This run uses the ASAP7 PDK with modified .lib files. The gates' delay, capacitance and power values were changed, so the results differ from those of the original ASAP7. The other PDK files (.lef, .gds, wire RC) are unchanged.

<file path="config.mk">
export PLATFORM = asap7
export DESIGN_NAME = magic_nor_executor_flat
export DESIGN_NICKNAME = d
export VERILOG_FILES = /design/src/rtl/magic_nor_if.sv /design/src/rtl/magic_nor_executor.sv /design/src/flat_wrapper.sv
export SDC_FILE = /design/constraint.sdc
export NUM_CORES = 1
export LEC_CHECK = 0
export BUFFER_PORTS_ARGS = -buffer_cell BUFx2_ASAP7_75t_R
export CELL_PAD_IN_SITES_DETAIL_PLACEMENT = 0
export CELL_PAD_IN_SITES_GLOBAL_PLACEMENT = 1
export CORE_MARGIN = 1
export CORE_UTILIZATION = 50
export CORNER = TC
export CTS_CLUSTER_SIZE = 25
export DETAILED_ROUTE_END_ITERATION = 8
export PLACE_DENSITY_LB_ADDON = 0.1
export RECOVER_POWER = 25
export SLEW_MARGIN = 20
export SYNTH_ARGS = -nofsm -noshare
export SYNTH_HDL_FRONTEND = slang
export SYNTH_SLANG_ARGS = --single-unit
export TC_NLDM_LIB_FILES = /design/modified/asap7sc7p5t_AO_RVT_TT_nldm_211120.lib /design/modified/asap7sc7p5t_INVBUF_RVT_TT_nldm_220122.lib /design/modified/asap7sc7p5t_OA_RVT_TT_nldm_211120.lib /design/modified/asap7sc7p5t_SIMPLE_RVT_TT_nldm_211120.lib /design/modified/asap7sc7p5t_SEQ_RVT_TT_nldm_220123.lib
</file>
<file path="constraint.sdc">
# times in ps, capacitances in fF
create_clock -name clk -period 460 [get_ports clk]
set_input_delay 115 -clock clk [delete_from_list [all_inputs] [get_ports clk]]
set_output_delay 115 -clock clk [all_outputs]
set_load 3 [all_outputs]
</file>
<file path="src/rtl/magic_nor_if.sv">
// ---------------------------------------------------------------------------
// magic_nor_if : host <-> MAGIC NOR executor program/vector/result bundle
// Rev 1.0
// ---------------------------------------------------------------------------
`default_nettype none

interface magic_nor_if #(
  parameter int N_IN = 8,
  parameter int CW   = 5,
  parameter int PW   = 6,
  parameter int AW   = 5
);
  logic            prog_we;
  logic [AW-1:0]   prog_addr;
  logic [3*CW-1:0] prog_data;
  logic [PW-1:0]   prog_len;
  logic [CW-1:0]   out_idx;
  logic            in_valid;
  logic            in_ready;
  logic [N_IN-1:0] x;
  logic            out_valid;
  logic            out_ready;
  logic            z;
  logic            err;
  logic            busy;

  modport master (
    output prog_we, prog_addr, prog_data, prog_len, out_idx, in_valid, x, out_ready,
    input  in_ready, out_valid, z, err, busy
  );

  modport slave (
    input  prog_we, prog_addr, prog_data, prog_len, out_idx, in_valid, x, out_ready,
    output in_ready, out_valid, z, err, busy
  );
endinterface

`default_nettype wire

</file>
<file path="src/rtl/magic_nor_executor.sv">
// ---------------------------------------------------------------------------
// magic_nor_executor : serial INIT/EVAL executor for MAGIC NOR micro-programs
// Rev 1.0
// ---------------------------------------------------------------------------
`default_nettype none

module magic_nor_executor #(
  parameter int N_IN    = 8,
  parameter int N_CELLS = 32,
  parameter int N_OPS   = 32,
  parameter int CW      = $clog2(N_CELLS),
  parameter int PW      = $clog2(N_OPS) + 1
) (
  input  logic       clk,
  input  logic       rst_n,
  magic_nor_if.slave bus
);
  localparam int AW = (N_OPS > 1) ? $clog2(N_OPS) : 1;

  typedef enum logic [2:0] {
    S_IDLE = 3'd0,
    S_LOAD = 3'd1,
    S_INIT = 3'd2,
    S_EVAL = 3'd3,
    S_DONE = 3'd4
  } state_t;

  state_t          state;
  logic [N_CELLS-1:0] cells;
  logic [3*CW-1:0] prog_mem [N_OPS];
  logic [PW-1:0]   len;
  logic [PW-1:0]   pc;
  logic [CW-1:0]   oidx;
  logic            out_valid;
  logic            z;
  logic            err;

  logic [CW-1:0]   src_a;
  logic [CW-1:0]   src_b;
  logic [CW-1:0]   dst;
  logic [PW-1:0]   pc_next;
  logic [PW-1:0]   len_clamped;
  logic            op_bad;
  logic            oidx_bad;

  assign {src_a, src_b, dst} = prog_mem[pc[AW-1:0]];
  assign pc_next     = pc + PW'(1);
  assign len_clamped = (bus.prog_len > PW'(N_OPS)) ? PW'(N_OPS) : bus.prog_len;

  // Inputs are read-only; every index must also land inside the row.
  assign op_bad   = (32'(dst) < 32'(N_IN)) || (32'(dst) >= 32'(N_CELLS)) ||
                    (32'(src_a) >= 32'(N_CELLS)) || (32'(src_b) >= 32'(N_CELLS));
  assign oidx_bad = (32'(oidx) >= 32'(N_CELLS));

  always_ff @(posedge clk) begin
    if (bus.prog_we && state == S_IDLE) begin
      prog_mem[bus.prog_addr] <= bus.prog_data;
    end
  end

  always_ff @(posedge clk or negedge rst_n) begin
    if (!rst_n) begin
      state     <= S_IDLE;
      cells     <= '0;
      len       <= '0;
      pc        <= '0;
      oidx      <= '0;
      out_valid <= 1'b0;
      z         <= 1'b0;
      err       <= 1'b0;
    end else begin
      case (state)
        S_IDLE: begin
          if (bus.in_valid) begin
            cells[N_IN-1:0] <= bus.x;
            len             <= len_clamped;
            oidx            <= bus.out_idx;
            pc              <= '0;
            state           <= S_LOAD;
          end
        end
        S_LOAD: begin
          state <= (len == '0) ? S_DONE : S_INIT;
        end
        S_INIT: begin
          if (op_bad) begin
            err   <= 1'b1;
            state <= S_DONE;
          end else begin
            cells[dst] <= 1'b1;
            state      <= S_EVAL;
          end
        end
        S_EVAL: begin
          // MAGIC only switches 1->0, so the NOR is folded onto the preset 1.
          cells[dst] <= cells[dst] & ~(cells[src_a] | cells[src_b]);
          pc         <= pc_next;
          state      <= (pc_next == len) ? S_DONE : S_INIT;
        end
        S_DONE: begin
          if (!out_valid) begin
            out_valid <= 1'b1;
            if (err || oidx_bad) begin
              err <= 1'b1;
              z   <= 1'b0;
            end else begin
              z <= cells[oidx];
            end
          end else if (bus.out_ready) begin
            out_valid <= 1'b0;
            err       <= 1'b0;
            state     <= S_IDLE;
          end
        end
        default: state <= S_IDLE;
      endcase
    end
  end

  assign bus.in_ready  = (state == S_IDLE);
  assign bus.busy      = (state != S_IDLE);
  assign bus.out_valid = out_valid;
  assign bus.z         = z;
  assign bus.err       = err;

endmodule

`default_nettype wire

</file>
<file path="src/flat_wrapper.sv">
// flat-port wrapper written by rule: the top's interface ports become plain ports
module magic_nor_executor_flat 
#(
  parameter int N_IN    = 8,
  parameter int N_CELLS = 32,
  parameter int N_OPS   = 32,
  parameter int CW      = $clog2(N_CELLS),
  parameter int PW      = $clog2(N_OPS) + 1
)
  (clk, rst_n, bus_prog_we, bus_prog_addr, bus_prog_data, bus_prog_len, bus_out_idx, bus_in_valid, bus_x, bus_out_ready, bus_in_ready, bus_out_valid, bus_z, bus_err, bus_busy);
  magic_nor_if #(.N_IN(N_IN), .CW(CW), .PW(PW), .AW(5)) bus_i ();
  input  logic clk;
  input  logic rst_n;
  input wire logic [$bits(bus_i.prog_we)-1:0] bus_prog_we;
  input wire logic [$bits(bus_i.prog_addr)-1:0] bus_prog_addr;
  input wire logic [$bits(bus_i.prog_data)-1:0] bus_prog_data;
  input wire logic [$bits(bus_i.prog_len)-1:0] bus_prog_len;
  input wire logic [$bits(bus_i.out_idx)-1:0] bus_out_idx;
  input wire logic [$bits(bus_i.in_valid)-1:0] bus_in_valid;
  input wire logic [$bits(bus_i.x)-1:0] bus_x;
  input wire logic [$bits(bus_i.out_ready)-1:0] bus_out_ready;
  output wire logic [$bits(bus_i.in_ready)-1:0] bus_in_ready;
  output wire logic [$bits(bus_i.out_valid)-1:0] bus_out_valid;
  output wire logic [$bits(bus_i.z)-1:0] bus_z;
  output wire logic [$bits(bus_i.err)-1:0] bus_err;
  output wire logic [$bits(bus_i.busy)-1:0] bus_busy;
  assign bus_i.prog_we = bus_prog_we;
  assign bus_i.prog_addr = bus_prog_addr;
  assign bus_i.prog_data = bus_prog_data;
  assign bus_i.prog_len = bus_prog_len;
  assign bus_i.out_idx = bus_out_idx;
  assign bus_i.in_valid = bus_in_valid;
  assign bus_i.x = bus_x;
  assign bus_i.out_ready = bus_out_ready;
  assign bus_in_ready = bus_i.in_ready;
  assign bus_out_valid = bus_i.out_valid;
  assign bus_z = bus_i.z;
  assign bus_err = bus_i.err;
  assign bus_busy = bus_i.busy;
  magic_nor_executor #(.N_IN(N_IN), .N_CELLS(N_CELLS), .N_OPS(N_OPS), .CW(CW), .PW(PW)) u_core (.clk(clk), .rst_n(rst_n), .bus(bus_i));
endmodule
</file>
<file path="asap7_excerpts/config.mk">
# Some lines of asap7/config.mk
# A value set with ?= is a default, which the design's own settings replace.
export DONT_USE_CELLS          = *x1p*_ASAP7* *xp*_ASAP7*
export DONT_USE_CELLS          += SDF* ICG*
export MIN_ROUTING_LAYER       ?= M2
export MIN_CLK_ROUTING_LAYER   ?= M4
export MAX_ROUTING_LAYER       ?= M7
</file>
<file path="asap7_excerpts/tech.lef">
# Some lines of asap7/lef/asap7_tech_1x_201209.lef
LAYER M1
  TYPE ROUTING ;
  DIRECTION VERTICAL ;
  PITCH 0.036 ;
  WIDTH 0.018 ;
END M1
LAYER M2
  TYPE ROUTING ;
  DIRECTION HORIZONTAL ;
  WIDTH 0.018 ;
  PITCH 0.045 0.036 ;
END M2
LAYER M3
  TYPE ROUTING ;
  DIRECTION VERTICAL ;
  PITCH 0.036 ;
  WIDTH 0.018 ;
END M3
LAYER M4
  TYPE ROUTING ;
  DIRECTION HORIZONTAL ;
  PITCH 0.048 ;
  WIDTH 0.024 ;
END M4
LAYER M5
  TYPE ROUTING ;
  DIRECTION VERTICAL ;
  PITCH 0.048 ;
  WIDTH 0.024 ;
END M5
LAYER M6
  TYPE ROUTING ;
  DIRECTION HORIZONTAL ;
  PITCH 0.064 ;
  WIDTH 0.032 ;
END M6
LAYER M7
  TYPE ROUTING ;
  DIRECTION VERTICAL ;
  PITCH 0.064 ;
  WIDTH 0.032 ;
  TYPE ROUTING ;
  DIRECTION VERTICAL ;
END M7
# Some lines of asap7/lef/asap7sc7p5t_28_R_1x_220121a.lef
SITE asap7sc7p5t
  CLASS CORE ;
  SIZE 0.054 BY 0.270 ;
END asap7sc7p5t
</file>
<file path="asap7_excerpts/setRC.tcl">
# Some lines of asap7/setRC.tcl
# kohm/um and fF/um, for estimates until the routed wires are extracted.
set_layer_rc -layer M2 -resistance 4.62311E-02 -capacitance 1.84542E-01
set_layer_rc -layer M3 -resistance 3.63251E-02 -capacitance 1.53955E-01
set_layer_rc -layer M4 -resistance 2.03083E-02 -capacitance 1.89434E-01
set_layer_rc -layer M5 -resistance 1.93005E-02 -capacitance 1.71593E-01
set_layer_rc -layer M6 -resistance 1.18619E-02 -capacitance 1.76146E-01
set_layer_rc -layer M7 -resistance 1.25311E-02 -capacitance 1.47030E-01
set_wire_rc -signal -resistance 3.23151E-02 -capacitance 1.73323E-01
set_wire_rc -clock -resistance 5.13971E-02 -capacitance 1.44549E-01
</file>
<file path="asap7_excerpts/modified/cells.lib">
/* modified .lib: these are not the original PDK's values */
/* Excerpt of the modified library that the flow read. Cells: for some kinds of gate, the type with
   the most instances after synthesis of run 1. It also covers part of the worst setup path after
   layout of run 1. Some of that path's arcs have their delay table, with only the index points near
   the path's slews and loads. Where several tables fit an arc's edges, the slowest sets its delay;
   tables that set no delay on this path are left out. The other tables are samples, cut to their
   first index points. Units and nominal conditions, the same in each file, are given once. Other
   cells, attributes and tables are omitted. */
/* /design/modified/asap7sc7p5t_AO_RVT_TT_nldm_211120.lib (modified) */
library (asap7sc7p5t_AO_RVT_TT_nldm_211120) {
  delay_model : table_lookup;
  capacitive_load_unit (1,ff);
  leakage_power_unit : "1pW";
  time_unit : "1ps";
  voltage_unit : "1V";
  input_threshold_pct_fall : 50;
  input_threshold_pct_rise : 50;
  nom_voltage : 0.7;
  output_threshold_pct_fall : 50;
  output_threshold_pct_rise : 50;
  slew_lower_threshold_pct_fall : 10;
  slew_lower_threshold_pct_rise : 10;
  slew_upper_threshold_pct_fall : 90;
  slew_upper_threshold_pct_rise : 90;
  lu_table_template (delay_template_7x7_x1) {
    variable_1 : input_net_transition;
    variable_2 : total_output_net_capacitance;
  }
  power_lut_template (power_template_7x7_x1) {
    variable_1 : input_transition_time;
    variable_2 : total_output_net_capacitance;
  }
  cell (AO21x1_ASAP7_75t_R) {
    area : 0.08748;
    leakage_power () {
      value : 95.8531;
    }
    pin (Y) {
      direction : output;
      function : "(A1 * A2) + (B)";
      max_capacitance : 46.08;
      timing () {
        related_pin : "A1";
        timing_sense : positive_unate;
        timing_type : combinational;
        cell_rise (delay_template_7x7_x1) {
          index_1 ("10, 20");
          index_2 ("1.44, 2.88");
          values ( \
            "12.3239, 15.8018", \
            "13.5172, 17.0022" \
          );
        }
      }
      internal_power () {
        related_pin : "B";
        when : "(!A1 * !A2)";
        rise_power (power_template_7x7_x1) {
          index_1 ("5, 10, 20");
          index_2 ("0.72, 1.44, 2.88");
          values ( \
            "0.0717611, 0.0746395, 0.0769959", \
            "0.0688075, 0.0715233, 0.0739664", \
            "0.0659136, 0.0682024, 0.0712854" \
          );
        }
      }
    }
    pin (A1) {
      direction : input;
      capacitance : 0.522663;
      rise_capacitance : 0.522663;
      fall_capacitance : 0.51463;
    }
    pin (A2) {
      direction : input;
      capacitance : 0.535819;
      rise_capacitance : 0.535819;
      fall_capacitance : 0.535433;
    }
    pin (B) {
      direction : input;
      capacitance : 0.536493;
      rise_capacitance : 0.530639;
      fall_capacitance : 0.536493;
    }
  }
}
/* /design/modified/asap7sc7p5t_INVBUF_RVT_TT_nldm_220122.lib (modified) */
library (asap7sc7p5t_INVBUF_RVT_TT_nldm_211120) {
  lu_table_template (delay_template_7x7_x1) {
    variable_1 : input_net_transition;
    variable_2 : total_output_net_capacitance;
  }
  cell (BUFx2_ASAP7_75t_R) {
    area : 0.0729;
    leakage_power () {
      value : 102.319;
    }
    pin (Y) {
      direction : output;
      function : "A";
      max_capacitance : 92.16;
    }
    pin (A) {
      direction : input;
      capacitance : 0.470166;
      rise_capacitance : 0.470166;
      fall_capacitance : 0.470122;
    }
  }
  cell (BUFx3_ASAP7_75t_R) {
    area : 0.08748;
    pin (Y) {
      direction : output;
      function : "A";
      max_capacitance : 92.16;
      timing () {
        related_pin : "A";
        timing_sense : positive_unate;
        timing_type : combinational;
        cell_fall (delay_template_7x7_x1) {
          index_1 ("20, 40, 80");
          index_2 ("11.52, 23.04");
          values ( \
            "28.2704, 38.6727", \
            "33.7145, 44.0187", \
            "41.2621, 51.6674" \
          );
        }
      }
    }
    pin (A) {
      direction : input;
      capacitance : 0.554039;
      rise_capacitance : 0.554039;
      fall_capacitance : 0.554018;
    }
  }
  cell (INVx1_ASAP7_75t_R) {
    area : 0.04374;
    leakage_power () {
      value : 45.5313;
    }
    pin (Y) {
      direction : output;
      function : "!A";
      max_capacitance : 46.08;
    }
    pin (A) {
      direction : input;
      capacitance : 0.564134;
      rise_capacitance : 0.564134;
      fall_capacitance : 0.563879;
    }
  }
  cell (INVx2_ASAP7_75t_R) {
    area : 0.05832;
    pin (Y) {
      direction : output;
      function : "!A";
      max_capacitance : 92.16;
      timing () {
        related_pin : "A";
        timing_sense : negative_unate;
        timing_type : combinational;
        cell_rise (delay_template_7x7_x1) {
          index_1 ("10, 20, 40");
          index_2 ("5.76, 11.52");
          values ( \
            "13.8915, 23.2649", \
            "17.04, 26.3326", \
            "22.8052, 32.4722" \
          );
        }
      }
    }
    pin (A) {
      direction : input;
      capacitance : 1.08546;
      rise_capacitance : 1.08546;
      fall_capacitance : 1.08437;
    }
  }
}
/* /design/modified/asap7sc7p5t_OA_RVT_TT_nldm_211120.lib (modified) */
library (asap7sc7p5t_OA_RVT_TT_nldm_211120) {
  lu_table_template (delay_template_7x7_x1) {
    variable_1 : input_net_transition;
    variable_2 : total_output_net_capacitance;
  }
  cell (OA211x2_ASAP7_75t_R) {
    area : 0.11664;
    leakage_power () {
      value : 194.889;
    }
    pin (Y) {
      direction : output;
      function : "(A1 * B * C) + (A2 * B * C)";
      max_capacitance : 92.16;
    }
    pin (A1) {
      direction : input;
      capacitance : 0.395355;
      rise_capacitance : 0.39133;
      fall_capacitance : 0.395355;
    }
    pin (A2) {
      direction : input;
      capacitance : 0.418695;
      rise_capacitance : 0.418487;
      fall_capacitance : 0.418695;
    }
    pin (B) {
      direction : input;
      capacitance : 0.318988;
      rise_capacitance : 0.318988;
      fall_capacitance : 0.313915;
    }
    pin (C) {
      direction : input;
      capacitance : 0.327608;
      rise_capacitance : 0.327608;
      fall_capacitance : 0.320643;
    }
  }
  cell (OA21x2_ASAP7_75t_R) {
    area : 0.10206;
    pin (Y) {
      direction : output;
      function : "(A1 * B) + (A2 * B)";
      max_capacitance : 92.16;
      timing () {
        related_pin : "B";
        timing_sense : positive_unate;
        timing_type : combinational;
        when : "(A1 * !A2)";
        cell_fall (delay_template_7x7_x1) {
          index_1 ("10, 20");
          index_2 ("1.44, 2.88");
          values ( \
            "12.1616, 14.1018", \
            "14.4999, 16.4401" \
          );
        }
      }
    }
    pin (A1) {
      direction : input;
      capacitance : 0.449294;
      rise_capacitance : 0.443187;
      fall_capacitance : 0.449294;
    }
    pin (A2) {
      direction : input;
      capacitance : 0.473762;
      rise_capacitance : 0.472978;
      fall_capacitance : 0.473762;
    }
    pin (B) {
      direction : input;
      capacitance : 0.46385;
      rise_capacitance : 0.46385;
      fall_capacitance : 0.45774;
    }
  }
}
/* /design/modified/asap7sc7p5t_SIMPLE_RVT_TT_nldm_211120.lib (modified) */
library (asap7sc7p5t_SIMPLE_RVT_TT_nldm_211120) {
  lu_table_template (delay_template_7x7_x1) {
    variable_1 : input_net_transition;
    variable_2 : total_output_net_capacitance;
  }
  power_lut_template (power_template_7x7_x1) {
    variable_1 : input_transition_time;
    variable_2 : total_output_net_capacitance;
  }
  cell (AND3x1_ASAP7_75t_R) {
    area : 0.08748;
    leakage_power () {
      value : 101.768;
    }
    pin (Y) {
      direction : output;
      function : "(A * B * C)";
      max_capacitance : 46.08;
    }
    pin (A) {
      direction : input;
      capacitance : 0.471804;
      rise_capacitance : 0.471282;
      fall_capacitance : 0.471804;
    }
    pin (B) {
      direction : input;
      capacitance : 0.442412;
      rise_capacitance : 0.442412;
      fall_capacitance : 0.432881;
    }
    pin (C) {
      direction : input;
      capacitance : 0.441832;
      rise_capacitance : 0.441832;
      fall_capacitance : 0.431422;
    }
  }
  cell (AND4x1_ASAP7_75t_R) {
    area : 0.10206;
    pin (Y) {
      direction : output;
      function : "(A * B * C * D)";
      max_capacitance : 46.08;
      timing () {
        related_pin : "A";
        timing_sense : positive_unate;
        timing_type : combinational;
        cell_rise (delay_template_7x7_x1) {
          index_1 ("5, 10");
          index_2 ("2.88, 5.76, 11.52");
          values ( \
            "19.9044, 26.4002, 38.6623", \
            "20.4959, 26.9926, 39.2501" \
          );
        }
      }
    }
    pin (A) {
      direction : input;
      capacitance : 0.475696;
      rise_capacitance : 0.47477;
      fall_capacitance : 0.475696;
    }
    pin (B) {
      direction : input;
      capacitance : 0.442017;
      rise_capacitance : 0.442017;
      fall_capacitance : 0.432935;
    }
    pin (C) {
      direction : input;
      capacitance : 0.439443;
      rise_capacitance : 0.439443;
      fall_capacitance : 0.428872;
    }
    pin (D) {
      direction : input;
      capacitance : 0.454223;
      rise_capacitance : 0.454223;
      fall_capacitance : 0.443842;
    }
  }
  cell (NAND2x1_ASAP7_75t_R) {
    area : 0.08748;
    leakage_power () {
      value : 119.519;
    }
    pin (Y) {
      direction : output;
      function : "(!A) + (!B)";
      max_capacitance : 46.08;
      timing () {
        related_pin : "B";
        timing_sense : negative_unate;
        timing_type : combinational;
        cell_rise (delay_template_7x7_x1) {
          index_1 ("20, 40, 80, 160");
          index_2 ("2.88, 5.76, 11.52");
          values ( \
            "21.7454, 32.7844, 54.8033", \
            "28.6908, 40.1436, 62.0177", \
            "39.0586, 53.6472, 76.2133", \
            "53.7815, 74.0346, 103.919" \
          );
        }
      }
    }
    pin (A) {
      direction : input;
      capacitance : 0.81195;
      rise_capacitance : 0.81195;
      fall_capacitance : 0.782256;
    }
    pin (B) {
      direction : input;
      capacitance : 0.812071;
      rise_capacitance : 0.810851;
      fall_capacitance : 0.812071;
    }
  }
  cell (NOR2x1_ASAP7_75t_R) {
    area : 0.08748;
    leakage_power () {
      value : 94.3722;
    }
    pin (Y) {
      direction : output;
      function : "(!A * !B)";
      max_capacitance : 46.08;
      timing () {
        related_pin : "A";
        timing_sense : negative_unate;
        timing_type : combinational;
        cell_rise (delay_template_7x7_x1) {
          index_1 ("5, 10");
          index_2 ("0.72, 1.44");
          values ( \
            "7.02708, 9.15136", \
            "8.16553, 10.3066" \
          );
        }
      }
      internal_power () {
        related_pin : "B";
        rise_power (power_template_7x7_x1) {
          index_1 ("5, 10");
          index_2 ("0.72, 1.44");
          values ( \
            "0.191588, 0.195343", \
            "0.185514, 0.191292" \
          );
        }
      }
    }
    pin (A) {
      direction : input;
      capacitance : 0.720979;
      rise_capacitance : 0.693895;
      fall_capacitance : 0.720979;
    }
    pin (B) {
      direction : input;
      capacitance : 0.73237;
      rise_capacitance : 0.73237;
      fall_capacitance : 0.730591;
    }
  }
  cell (OR3x1_ASAP7_75t_R) {
    area : 0.08748;
    leakage_power () {
      value : 144.228;
    }
    pin (Y) {
      direction : output;
      function : "(A) + (B) + (C)";
      max_capacitance : 46.08;
      timing () {
        related_pin : "A";
        timing_sense : positive_unate;
        timing_type : combinational;
        cell_rise (delay_template_7x7_x1) {
          index_1 ("5, 10, 20");
          index_2 ("0.72, 1.44, 2.88");
          values ( \
            "12.7725, 15.7104, 21.2935", \
            "14.3812, 17.3135, 22.9054", \
            "17.1412, 20.0806, 25.6787" \
          );
        }
      }
    }
    pin (A) {
      direction : input;
      capacitance : 0.467292;
      rise_capacitance : 0.467292;
      fall_capacitance : 0.465635;
    }
    pin (B) {
      direction : input;
      capacitance : 0.436919;
      rise_capacitance : 0.427977;
      fall_capacitance : 0.436919;
    }
    pin (C) {
      direction : input;
      capacitance : 0.437145;
      rise_capacitance : 0.427369;
      fall_capacitance : 0.437145;
    }
  }
  cell (TIEHIx1_ASAP7_75t_R) {
    area : 0.04374;
    leakage_power () {
      value : 0.929443;
    }
    pin (H) {
      direction : output;
      function : "1";
    }
  }
  cell (XNOR2x2_ASAP7_75t_R) {
    area : 0.16038;
    leakage_power () {
      value : 175.037;
    }
    pin (Y) {
      direction : output;
      function : "(A * B) + (!A * !B)";
      max_capacitance : 92.16;
      timing () {
        related_pin : "A";
        timing_sense : positive_unate;
        timing_type : combinational;
        when : "B";
        cell_rise (delay_template_7x7_x1) {
          index_1 ("5, 10, 20");
          index_2 ("1.44, 2.88");
          values ( \
            "19.6628, 22.9812", \
            "20.6995, 24.0175", \
            "22.7182, 26.0251" \
          );
        }
      }
    }
    pin (A) {
      direction : input;
      capacitance : 0.885116;
      rise_capacitance : 0.881238;
      fall_capacitance : 0.885116;
    }
    pin (B) {
      direction : input;
      capacitance : 0.855717;
      rise_capacitance : 0.855717;
      fall_capacitance : 0.760551;
    }
  }
}
/* /design/modified/asap7sc7p5t_SEQ_RVT_TT_nldm_220123.lib (modified) */
library (asap7sc7p5t_SEQ_RVT_TT_nldm_220123) {
  lu_table_template (delay_template_7x7) {
    variable_1 : input_net_transition;
    variable_2 : total_output_net_capacitance;
  }
  power_lut_template (passive_power_template_7x1) {
    variable_1 : input_transition_time;
  }
  cell (DFFASRHQNx1_ASAP7_75t_R) {
    area : 0.37908;
    pin (QN) {
      direction : output;
      function : "IQN";
      max_capacitance : 46.08;
      timing () {
        related_pin : "CLK";
        timing_sense : non_unate;
        timing_type : rising_edge;
        cell_fall (delay_template_7x7) {
          index_1 ("10, 20");
          index_2 ("1.44, 2.88, 5.76");
          values ( \
            "51.4778, 59.293, 70.8421", \
            "54.3665, 62.1833, 73.7344" \
          );
        }
      }
    }
    pin (CLK) {
      direction : input;
      capacitance : 0.314771;
      rise_capacitance : 0.314771;
      fall_capacitance : 0.313545;
    }
    pin (D) {
      direction : input;
      capacitance : 0.381942;
      rise_capacitance : 0.381942;
      fall_capacitance : 0.379953;
    }
    pin (RESETN) {
      direction : input;
      capacitance : 0.503057;
      rise_capacitance : 0.503057;
      fall_capacitance : 0.50138;
    }
    pin (SETN) {
      direction : input;
      capacitance : 0.734026;
      rise_capacitance : 0.732523;
      fall_capacitance : 0.734026;
    }
    ff (IQN,IQNN) {
      clear : "!SETN";
      clocked_on : "CLK";
      next_state : "!D";
      preset : "!RESETN";
    }
  }
  cell (DFFHQNx1_ASAP7_75t_R) {
    area : 0.2916;
    leakage_power () {
      value : 204.466;
    }
    pin (QN) {
      direction : output;
      function : "IQN";
      max_capacitance : 46.08;
    }
    pin (CLK) {
      direction : input;
      capacitance : 0.32282;
      rise_capacitance : 0.322638;
      fall_capacitance : 0.32282;
      internal_power () {
        when : "(!D * !QN)";
        fall_power (passive_power_template_7x1) {
          index_1 ("5, 10");
          values ( \
            "0.430378, 0.427804" \
          );
        }
      }
    }
    pin (D) {
      direction : input;
      capacitance : 0.379999;
      rise_capacitance : 0.379999;
      fall_capacitance : 0.37788;
    }
    ff (IQN,IQNN) {
      clocked_on : "CLK";
      next_state : "!D";
    }
  }
}
</file>
# results with the modified .lib
# [Cells and area after synthesis of run 1, for the excerpt's cell types]
[synth_cell_usage] cell="AO21x1" count=603 area_um2=52.750
[synth_cell_usage] cell="DFFHQNx1" count=480 area_um2=139.968
[synth_cell_usage] cell="NOR2x1" count=480 area_um2=41.990
[synth_cell_usage] cell="NAND2x1" count=260 area_um2=22.745
[synth_cell_usage] cell="INVx1" count=259 area_um2=11.329
[synth_cell_usage] cell="BUFx2" count=257 area_um2=18.735
[synth_cell_usage] cell="OA211x2" count=236 area_um2=27.527
[synth_cell_usage] cell="OR3x1" count=155 area_um2=13.559
[synth_cell_usage] cell="AND3x1" count=114 area_um2=9.973
[synth_cell_usage] cell="OA21x2" count=66 area_um2=6.736
[synth_cell_usage] cell="DFFASRHQNx1" count=55 area_um2=20.849
[synth_cell_usage] cell="BUFx3" count=13 area_um2=1.137
[synth_cell_usage] cell="AND4x1" count=11 area_um2=1.123
[synth_cell_usage] cell="XNOR2x2" count=6 area_um2=0.962
[synth_cell_usage] cell="INVx2" count=1 area_um2=0.058
[synth_cell_usage] cell="TIEHIx1" count=1 area_um2=0.044
[synth_cell_usage] cell="types not in the excerpt (21)" count=238 area_um2=26.711
[synth_cell_usage] cell="all cells" count=3235 area_um2=396.197

# [Slew, load and delay along the final worst setup path of run 1]
# Loads are pin plus wire capacitance. Wire resistance can move a delay away from a plain table lookup.
[layout_path_start] kind="reg-to-reg" launch_clock_arrival_ps=81.3
[layout_arcs] cell="DFFASRHQNx1" pins="CLK->QN" edge_in_out="rise->fall" input_wire_delay_ps=0.0 input_transition_ps=11.8 fanout=2 output_load_fF=1.72 cell_delay_ps=53.4
[layout_arcs] cell="BUFx3" pins="A->Y" edge_in_out="fall->fall" input_wire_delay_ps=0.1 input_transition_ps=25.9 fanout=14 output_load_fF=12.87 cell_delay_ps=29.2
[layout_arcs] cell="INVx2" pins="A->Y" edge_in_out="fall->rise" input_wire_delay_ps=2.1 input_transition_ps=31.1 fanout=12 output_load_fF=8.95 cell_delay_ps=24.8
[layout_arcs] cell="BUFx6f" pins="A->Y" edge_in_out="rise->rise" input_wire_delay_ps=1.6 input_transition_ps=38.4 fanout=25 output_load_fF=20.29 cell_delay_ps=24.9
[layout_arcs] cell="BUFx3" pins="A->Y" edge_in_out="rise->rise" input_wire_delay_ps=11.2 input_transition_ps=46.0 fanout=5 output_load_fF=3.83 cell_delay_ps=24.8
[layout_arcs] cell="AO21x1" pins="A1->Y" edge_in_out="rise->rise" input_wire_delay_ps=0.1 input_transition_ps=13.9 fanout=1 output_load_fF=1.74 cell_delay_ps=13.4
[layout_arcs] cell="AOI221x1" pins="A2->Y" edge_in_out="rise->fall" input_wire_delay_ps=0.3 input_transition_ps=11.7 fanout=1 output_load_fF=0.65 cell_delay_ps=9.6
[layout_arcs] cell="AO221x1" pins="B2->Y" edge_in_out="fall->fall" input_wire_delay_ps=0.1 input_transition_ps=19.2 fanout=14 output_load_fF=10.86 cell_delay_ps=36.0
[layout_arcs] cell="NAND2x1" pins="B->Y" edge_in_out="fall->rise" input_wire_delay_ps=3.3 input_transition_ps=52.8 fanout=5 output_load_fF=3.51 cell_delay_ps=34.6
[layout_arcs] cell="BUFx3" pins="A->Y" edge_in_out="rise->rise" input_wire_delay_ps=0.3 input_transition_ps=42.1 fanout=15 output_load_fF=10.37 cell_delay_ps=30.8
[layout_arcs] cell="NAND2x1" pins="B->Y" edge_in_out="rise->fall" input_wire_delay_ps=1.6 input_transition_ps=31.1 fanout=1 output_load_fF=0.52 cell_delay_ps=10.3
[layout_arcs] cell="OA21x2" pins="B->Y" edge_in_out="fall->fall" input_wire_delay_ps=0.0 input_transition_ps=12.8 fanout=1 output_load_fF=0.97 cell_delay_ps=12.2
[layout_arcs] cell="AOI22x1" pins="B1->Y" edge_in_out="fall->rise" input_wire_delay_ps=0.1 input_transition_ps=6.4 fanout=1 output_load_fF=0.90 cell_delay_ps=7.9
[layout_arcs] cell="AO211x2" pins="A1->Y" edge_in_out="rise->rise" input_wire_delay_ps=0.1 input_transition_ps=10.4 fanout=1 output_load_fF=0.75 cell_delay_ps=15.5
[layout_arcs] cell="AND4x1" pins="A->Y" edge_in_out="rise->rise" input_wire_delay_ps=0.1 input_transition_ps=5.9 fanout=9 output_load_fF=7.10 cell_delay_ps=28.6
[layout_arcs] cell="AND2x4" pins="A->Y" edge_in_out="rise->rise" input_wire_delay_ps=1.1 input_transition_ps=38.6 fanout=24 output_load_fF=15.46 cell_delay_ps=17.1
[layout_arcs] cell="OA21x2" pins="A1->Y" edge_in_out="rise->rise" input_wire_delay_ps=8.5 input_transition_ps=34.4 fanout=1 output_load_fF=0.55 cell_delay_ps=17.9
[layout_capture] arrival_ps=503.0 required_time_ps=520.4 slack_ps=17.4

# results with the modified .lib
==> flow_summary.yaml, run 1 <==
timing:
  finalSetupTns_ps: 0
  rsz0062_at_grt: "no"
  relSlewSlack: 0.376
  fmax_mhz: 2260
  fin_worst_skew_ps: 10.9
  final-hold-violation-count: 0
  finalSetupViolations: 0
  min_period_over_period: 0.962
  tightestPinTransition_ps: 200
  period_needed_ps: 443
  final_max_slew_viol_count: 0
cells_and_area:
  nFillCells: 4097
  fin_cells: 3425
  register_area_sq_um: 161
  syn_to_final_growth_pct: 2.63
  fin_util: 0.521
  diodes: 0
  multiInputGateArea_sq_um: 202
  drive_above_1_share: 0.187
  finalNetCount: 3190
drt:
  wl_m4_microns: 793
  wire_per_inst_microns: 2.75
  drt-vias-per-instance: 8.05
  ant_nets: 0
  wl_m2_mm: 3.87
  vias: 27562
  drt_iter0_markers: 645
  drc_errors: 0
  dr_wl_m3_mm: 4.62
  drt_wl_total_mm: 9.43
  drtPass1Iterations: 4
placed_design:
  io_buffers: 48
  dp_hpwl_mm: 6.07
  dpl.cell_count: 3371
  gp_congestion: 0.622
cts:
  htreeDepth: 1
  cts_root_buf: "BUFx8"
  postCtsSetupBuffers: 0
  postCtsHoldBufs: 0
  cts.repair.resized: 0
  cts.sinks: 535
  cts_tree: "built"
  clk_path_buf_depth: 3
  clkSlewWorstSetupHoldPaths_ps: 12
  clock_latency_ps: 82
  cts_buffers: 31
power:
  sw_frac_of_total: 0.360
  peakVddDrop_mv: 4.84
  clkPwrFrac: 0.137
  power.total_mw: 6.55
  p_sw_mw: 2.36
  leakagePower_nw: 325
  internal_power_mw: 4.20
  combPwrFrac: 0.490
  power-per-cell-area_mw_per_mm2: 16100
  seqPwrFrac: 0.373
setup_path:
  path_cells: "BUFx3 -> INVx2 -> BUFx6f -> BUFx3 -> AO21x1 -> AOI221x1 -> AO221x1 -> NAND2x1 -> BUFx3 -> NAND2x1 -> OA21x2 -> AOI22x1 -> AO211x2 -> AND4x1 -> AND2x4 -> OA21x2"
  end_kind: "flip-flop"
  path_common_cell: "BUFx3"
  r2r_start: "u_core.pc[0]"
  crit_arrival_ps: 503
  r2r_slack_ps: 17
  crit_start: "u_core.pc[0]"
  cp.required_ps: 520
  slowest_delay_ps: 53
  crit_fanout: 25
  crit_type: "flip-flop to flip-flop"
  worst_path_max_delay_cell: "DFFASRHQNx1"
  crit_buf_inv: 5
  cp-start-kind: "flip-flop"
  cp_top_family: "buffers and inverters"
floorplan:
  start_util: 0.507
  core-area_sq_um: 781
  die_h_microns: 30.1
  pin_count: 49
  die_w_microns: 30.1
  fp-row-count: 103
  die-area_sq_um: 909
yosys:
  ys_warn_count: 1
  syn_avg_cell_area_sq_um: 0.122
  synth_area_sq_um: 396
  yosysSeqAreaShare: 0.406
  synthTopCellsByArea: "DFFHQNx1 (35%), AO21x1 (13%), NOR2x1 (11%)"
  yosys.area.top_type: "DFFHQNx1"
  synth_cell_types: 37
  synthCells: 3235
  ys_ff_latch: 535
  synth_top_area_frac: 0.353
flow_run:
  cap_viol_max_count: 0
global_routing:
  grt_max_degree: 56
  gr-usage-all-layers: 0.122
  grt_pass1_wl_mm: 13.9
  grt-ovfl-total: 0
  first_global_vias: 23970
hold_path:
  worstHoldStart: "bus_out_idx[1]"
  min_path_type: "input pin to flip-flop"
status:
  status: "finished, final reports clean"
-- flip-flops by register name (all words and copies together), names as in the netlist --
register,count
u_core.pc,6
u_core.oidx,5
u_core.bus.err,1
u_core.len,6
u_core.bus.out_valid,1
u_core.state,3
u_core.bus.z,1
u_core.prog_mem,480
u_core.cells,32
-- through the flow --
stage	setup WS, ps	instance area (sq um)	hold slack [ps]
3_5_place_dp	39.7	394	49.4
6_report	17.4	407	44.1
3_3_place_gp	44.4	394	49.3
5_1_grt	5.37	407	38.8
4_1_cts	34.4	407	38.8
2_1_floorplan	90.4	399	48.1
-- cells by family after synthesis --
group / after synthesis / share of synthesized area
simple gates: 1153 / 0.257
flops: 535 / 0.406
other cells: 1 / 0.000110
buf+inv: 541 / 0.0832
compound gates: 999 / 0.252
xor+xnor: 6 / 0.00243
-- metal layers --
layer | vias to the layer above | global-route usage
M1 | 10559 | -
M2 | 15473 | 0.300
M3 | 1417 | 0.257
M4 | 111 | 0.0193
M5 | 2 | 0.0145
M6 | 0 | 0
M7 | - | 0
-- power by group through the flow --
stage	Combinational (mW)	Sequential [mW]	Clock, mW
floorplan	2.88	2.38	0
global placement	3.16	2.46	0
detailed placement	3.18	2.47	0
CTS	3.19	2.45	0.907
global route	3.38	2.48	0.943
finish	3.21	2.45	0.898
-- synth_stat cells, drive strengths merged --
master / instances
AOI22: 6
TIEHI: 1
XNOR2: 6
OR3: 157
AOI211: 6
BUF: 281
DFFHQN: 480
OA31: 1
OR2: 36
AOI221: 8
DFFASRHQN: 55
NAND2: 264
OA211: 236
OAI21: 41
INV: 260
AND3: 114
AND4: 11
AO211: 1
OR4: 5
AO32: 4
AND2: 80
AND5: 3
NOR2: 480
AOI21: 17
AO221: 10
NOR3: 2
AO21: 603
OR5: 1
OA21: 66
-- worst reg2reg max path, delay by kind of cell, from the launching register on --
family	cells	stage delay, ps
AO/OA/AOI/OAI	7	122
buffers and inverters	5	150
AND/OR/NAND/NOR	4	97
flip-flops	1	53
-- path summary, 6_finish.rpt --
kind | cells after the start | to
min | 2 | u_core.oidx[1]
max | 16 | u_core.cells[16]
max reg2reg | 16 | u_core.cells[16]
max in group asynchronous | 1 | u_core.cells[16]
min in group asynchronous | 1 | u_core.len[3]
min reg2reg | 2 | u_core.prog_mem[24][8]
-- final cells by class --
cell class              count  share of cell area
well taps                 258              0.0185
flip-flops and latches    535               0.395
repair buffers            105              0.0240
clock buffers              43              0.0280
clock inverters            11             0.00244
tie cells                  55             0.00592
inverters                 260              0.0281
multi-input cells        2158               0.498
-- cell usage in the layout (no fill, tap or decap), types with 5 or more instances in the layout --
| master | count |
|---|---|
| OR2x2 | 36 |
| AOI22x1 | 6 |
| BUFx6f | 25 |
| BUFx3 | 33 |
| OR3x1 | 155 |
| AOI211x1 | 6 |
| OA21x2 | 66 |
| XNOR2x2 | 6 |
| AOI21x1 | 17 |
| BUFx2 | 55 |
| DFFHQNx1 | 480 |
| OR4x1 | 5 |
| AND2x2 | 79 |
| AOI221x1 | 8 |
| INVx1 | 260 |
| INVx2 | 5 |
| TIEHIx1 | 55 |
| AO221x1 | 10 |
| AND3x1 | 114 |
| NAND2x1 | 260 |
| OAI21x1 | 41 |
| NOR2x1 | 480 |
| BUFx16f | 31 |
| OA211x2 | 236 |
| AND4x1 | 11 |
| AO21x1 | 603 |
| DFFASRHQNx1 | 55 |
Power figures use the tool's default switching activity.
==> run 2, diff against run 1 <==
Settings changed: ABC_AREA from default to 1, CORE_UTILIZATION 50 to 51.
# results with the modified .lib
==> flow_summary.yaml, run 2 <==
status:
  status: "finished, final reports clean"
drt:
  drt_wl_total_mm: 10.2
  drt-vias-per-instance: 8.19
  ant_nets: 0
  dr_wl_m3_mm: 5.00
  drt_iter0_markers: 542
  wl_m4_microns: 816
  drc_errors: 0
  wire_per_inst_microns: 2.85
  wl_m2_mm: 4.19
  drtPass1Iterations: 4
  vias: 29276
hold_path:
  hold_depth: 2
  worstHoldStart: "bus_prog_len[3]"
  min_path_type: "input pin to flip-flop"
  hold_end: "u_core.len[3]"
timing:
  final-hold-violation-count: 0
  rsz0062_at_grt: "no"
  finalSetupTns_ps: 0
  finalSetupViolations: 0
  fin_worst_skew_ps: 10.0
  tightestPinTransition_ps: 191
  relSlewSlack: 0.402
  final_max_slew_viol_count: 0
  min_period_over_period: 0.964
  period_needed_ps: 443
  fmax_mhz: 2250
power:
  combPwrFrac: 0.507
  seqPwrFrac: 0.359
  power-per-cell-area_mw_per_mm2: 15000
  peakVddDrop_mv: 5.66
  leakagePower_nw: 330
  sw_frac_of_total: 0.421
  clkPwrFrac: 0.134
  power.total_mw: 6.47
  internal_power_mw: 3.75
  p_sw_mw: 2.72
global_routing:
  grt_pass1_wl_mm: 15.1
  gr-usage-all-layers: 0.125
  grt_max_degree: 56
  grt-ovfl-total: 0
  first_global_vias: 25435
flow_run:
  cap_viol_max_count: 0
cells_and_area:
  largest_register_ffs: 480
  top_regs: "u_core.prog_mem x480, u_core.cells x32"
  diodes: 0
  finalNetCount: 3330
  fin_area_sq_um: 430
  regMostFlops: "u_core.prog_mem"
  drive_above_1_share: 0.102
  final_cell_mix: "AO21x1 (666), NOR2x1 (653), DFFHQNx1 (480)"
  syn_to_final_growth_pct: 0.909
  layout_commonest_cell: "AO21x1"
yosys:
  synthCells: 3399
  synthArstFlopShare: 0.103
  synth_area_sq_um: 427
  synth_most_common_cell: "AO21x1"
  synth_flop_cell: "DFFHQNx1"
  synth_top_area_frac: 0.328
  yosys.area.top_type: "DFFHQNx1"
  synthTopCellsByArea: "DFFHQNx1 (33%), AO21x1 (14%), NOR2x1 (13%)"
  yosysSeqAreaShare: 0.377
  synth_commonest_cells: "AO21x1 (666), NOR2x1 (653), DFFHQNx1 (480)"
  synth_cell_types: 39
  ys_ff_latch: 535
  ys_warn_count: 1
  syn_avg_cell_area_sq_um: 0.125
floorplan:
  die-area_sq_um: 956
  core-area_sq_um: 827
  start_util: 0.516
  die_h_microns: 30.9
  fp-row-count: 106
  pin_count: 49
  die_w_microns: 30.9
setup_path:
  r2r_start: "u_core.pc[0]"
  cp.required_ps: 519
  cp-start-kind: "flip-flop"
  ff2ff_path_depth: 17
  crit_arrival_ps: 503
  r2r_slack_ps: 17
  r2r-end: "u_core.cells[20]"
  end_kind: "flip-flop"
  crit_fanout: 44
  crit_type: "flip-flop to flip-flop"
placed_design:
  gp_congestion: 0.593
  place_area_sq_um: 419
  dp_hpwl_mm: 6.52
  io_buffers: 48
cts:
  clkSlewWorstSetupHoldPaths_ps: 12
  postCtsSetupBuffers: 0
  cts.repair.resized: 0
  cts_tree: "built"
  cts_buffers: 30
  clock_latency_ps: 82
  clk_path_buf_depth: 3
  postCtsHoldBufs: 0
  htreeDepth: 1
  cts_root_buf: "BUFx8"
  cts.sinks: 535
[run 2: per-stage QoR]
step / hold slack [ps] / util / cells / worst slack, ps
global placement: 49.6 / 0.506 / 3520 / 47.8
floorplan: 47.6 / - / 3453 / 135
finish: 43.0 / 0.521 / 3575 / 16.5
global route: 37.0 / 0.521 / 3575 / 15.6
CTS: 35.9 / 0.521 / 3575 / 35.6
detailed placement: 49.5 / 0.506 / 3520 / 40.6
[run 2: layout make-up]
cell class | instances | area [sq um]
Clock buffer | 40 | 10.3
Clock inverter | 15 | 1.53
Fill cell | 4275 | 396
Inverter | 223 | 10.0
Multi-Input combinational cell | 2351 | 229
Sequential cell | 535 | 161
Tap cell | 266 | 7.76
Tie cell | 55 | 2.41
Timing Repair Buffer | 90 | 8.28
[run 2: critical path: stages, from the launching register on]
cell         delay [ps]
DFFASRHQNx1          68
BUFx6f               31
BUFx6f               26
NOR2x1               20
OAI21x1               8
AOI21x1               7
OAI21x1              10
AOI21x1              13
NOR2x2               22
INVx4                22
AOI21x1               8
OAI21x1               9
AOI21x1               6
OAI21x1               7
AND2x2               10
AND3x1               30
NOR2x2               40
OAI21x1              14
[run 2: worst max-delay path by stage]
stage                  endpoint  slack [ps]         start
2_1_floorplan  u_core.cells[11]         135  u_core.pc[0]
3_3_place_gp   u_core.cells[17]          48  u_core.pc[2]
3_5_place_dp    u_core.cells[8]          41  u_core.pc[2]
4_1_cts        u_core.cells[20]          36  u_core.pc[2]
5_1_grt         u_core.cells[8]          16  u_core.pc[0]
6_report       u_core.cells[20]          17  u_core.pc[0]
[run 2: cells by family (layout without fill, tap and decap cells)]
| kind of cell | count (synthesis) | in the layout | share of synthesized area |
|---|---|---|---|
| DFF | 535 | 535 | 0.377 |
| and+or+nand+nor | 931 | 931 | 0.193 |
| other | 1 | 55 | 0.000103 |
| AOI/OAI and AO/OA | 1411 | 1411 | 0.341 |
| buffers and inverters | 512 | 368 | 0.0853 |
| xor gates and xnor gates | 9 | 9 | 0.00338 |
[run 2: routing by layer]
layer | vias up | GRT usage | share of wire
M7 | - | 0 | 0
M6 | 0 | 0 | 0
M5 | 0 | 0.0150 | 0.017
M4 | 124 | 0.0192 | 0.080
M3 | 1484 | 0.257 | 0.49
M2 | 16640 | 0.314 | 0.41
M1 | 11028 | - | -
[run 2: power groups by stage]
stage,clock network (mW),logic (mW),registers (mW)
after floorplan,0,3.03,2.29
after global placement,0,3.22,2.34
after detailed placement,0,3.26,2.35
after CTS,0.875,3.27,2.32
after global routing,0.915,3.46,2.36
final,0.867,3.28,2.32
==> run 3, diff against run 2 <==
Settings changed: CELL_PAD_IN_SITES_DETAIL_PLACEMENT 0 to default, CELL_PAD_IN_SITES_GLOBAL_PLACEMENT 1 to default, CORE_UTILIZATION 51 to 55, PLACE_DENSITY from default to 0.73, PLACE_DENSITY_LB_ADDON 0.1 to default.
# results with the modified .lib
==> flow_summary.yaml, run 3 (synthesis gave the netlist of run 2 again) <==
status:
  status: "finished, final reports clean"
placed_design:
  io_buffers: 48
  gp_congestion: 0.597
  dp_hpwl_mm: 6.18
  place_ws_ps: 46.4
  dpl.cell_count: 3511
timing:
  rsz0062_at_grt: "no"
  final_max_slew_viol_count: 0
  finalSetupViolations: 0
  period_needed_ps: 430
  final-hold-violation-count: 0
  relSlewSlack: 0.414
  tightestPinTransition_ps: 188
  fin_ws_ps: 29.9
  finalSetupTns_ps: 0
  fmax_mhz: 2330
  fin_worst_skew_ps: 11.6
  min_period_over_period: 0.935
floorplan:
  die_h_microns: 29.8
  fp-row-count: 102
  die_w_microns: 29.8
  pin_count: 49
  die-area_sq_um: 891
  start_util: 0.557
  core-area_sq_um: 766
setup_path:
  r2r-end: "u_core.cells[11]"
  crit_buf_inv: 2
  slowest_delay_ps: 70
  crit_type: "flip-flop to flip-flop"
  path_cells: "BUFx3 -> BUFx6f -> NOR2x1 -> OAI21x1 -> AOI21x1 -> OAI21x1 -> AOI21x1 -> OAI21x1 -> AOI21x1 -> OAI21x1 -> AOI21x1 -> OAI21x1 -> AND2x2 -> AND3x1 -> NOR2x2 -> OAI21x1"
  cp-start-kind: "flip-flop"
  r2r_start: "u_core.pc[0]"
  end_kind: "flip-flop"
  cp_top_family: "compound AO/OA/AOI/OAI gates"
  r2r_slack_ps: 30
  path_common_cell: "OAI21x1"
  ff2ff_path_depth: 16
  crit_fanout: 44
  worst_path_max_delay_cell: "DFFASRHQNx1"
  crit_start: "u_core.pc[0]"
  crit_arrival_ps: 489
  cp.required_ps: 519
cts:
  clkSlewWorstSetupHoldPaths_ps: 15
  clock_latency_ps: 83
  postCtsSetupBuffers: 0
  cts_buffers: 29
  postCtsHoldBufs: 0
  cts_root_buf: "BUFx8"
  htreeDepth: 1
  cts.repair.resized: 0
  cts_tree: "built"
  clk_path_buf_depth: 3
  cts.sinks: 535
cells_and_area:
  fin_util: 0.561
  syn_to_final_growth_pct: 0.800
  top_regs: "u_core.prog_mem x480, u_core.cells x32"
  drive_above_1_share: 0.101
  largest_register_ffs: 480
  finalNetCount: 3330
  nFillCells: 3874
  final_cell_mix: "AO21x1 (666), NOR2x1 (653), DFFHQNx1 (480)"
  layout_commonest_cell: "AO21x1"
  regMostFlops: "u_core.prog_mem"
  fin_cells: 3561
  diodes: 0
drt:
  drt_iter0_markers: 529
  wire_per_inst_microns: 2.67
  drt_wl_total_mm: 9.52
  wl_m2_mm: 3.69
  wl_m4_mm: 1.02
  vias: 29297
  drtPass1Iterations: 5
  top_layer: "M5"
  ant_nets: 0
  drt-vias-per-instance: 8.23
  dr_wl_m3_mm: 4.65
  drc_errors: 0
power:
  power.total_mw: 6.42
  sw_frac_of_total: 0.418
  internal_power_mw: 3.74
  leakagePower_nw: 330
  combPwrFrac: 0.507
  seqPwrFrac: 0.362
  power-per-cell-area_mw_per_mm2: 14900
  clkPwrFrac: 0.130
  p_sw_mw: 2.68
  peakVddDrop_mv: 6.37
hold_path:
  worstHoldStart: "bus_prog_len[2]"
  min_path_type: "input pin to flip-flop"
  hold_depth: 2
  hold_end: "u_core.len[2]"
global_routing:
  grt_pass1_wl_mm: 14.5
  grt-ovfl-total: 0
  first_global_vias: 25888
  gr-usage-all-layers: 0.126
  grt_max_degree: 56
flow_run:
  cap_viol_max_count: 0
==> run 3: changes by cell type in the layout (fill, tap and decap cells not counted), moves of 2 or more <==
cell	delta
INVx2	+6
INVx4	-6
BUFx4f	-3
BUFx16f	+2
BUFx6f	-2
==> run 3: worst register-to-register path, stage delays in order (launching register included) <==
cell	delay [ps]
DFFASRHQNx1	70
BUFx3	28
BUFx6f	25
NOR2x1	55
OAI21x1	11
AOI21x1	7
OAI21x1	17
AOI21x1	36
OAI21x1	24
AOI21x1	8
OAI21x1	9
AOI21x1	7
OAI21x1	7
AND2x2	10
AND3x1	30
NOR2x2	41
OAI21x1	23
==> run 3: area by class of cell <==
class,instances,area (sq um),share of cell area
Tap cell,256,7.46,0.0174
Tie cell,55,2.41,0.00560
Multi-Input combinational cell,2351,229,0.533
Inverter,223,10.0,0.0233
Sequential cell,535,161,0.374
Clock inverter,15,1.52,0.00353
Clock buffer,35,9.89,0.0230
Timing Repair Buffer,91,8.54,0.0199
==> run 3: how the worst max path moves through the flow <==
| stage | to | slack, ps | depth (start not counted) |
|---|---|---|---|
| after CTS | u_core.cells[18] | 45 | 17 |
| after global placement | u_core.cells[24] | 45 | 14 |
| after detailed placement | u_core.cells[18] | 46 | 17 |
| after floorplan | u_core.cells[11] | 135 | 19 |
| after global routing | u_core.cells[21] | 17 | 17 |
| final | u_core.cells[11] | 30 | 16 |
==> run 3: power groups by stage <==
stage | combinational, mW | clock, mW | sequential, mW
6_report | 3.26 | 0.837 | 2.33
5_1_grt | 3.43 | 0.876 | 2.36
4_1_cts | 3.24 | 0.838 | 2.33
3_5_place_dp | 3.22 | 0 | 2.35
3_3_place_gp | 3.18 | 0 | 2.34
2_1_floorplan | 3.03 | 0 | 2.29
==> run 3: per-stage QoR <==
stage	hold slack [ps]	area, sq um
6_report	42.0	430
5_1_grt	36.4	430
4_1_cts	37.3	430
3_5_place_dp	49.6	419
3_3_place_gp	49.7	418
2_1_floorplan	47.6	429
==> run 3: metal layers <==
metal / up-vias / global-route usage
M7: - / 0
M6: 0 / 0
M5: 0 / 0.0162
M4: 117 / 0.0171
M3: 1772 / 0.261
M2: 16384 / 0.318
M1: 11024 / -
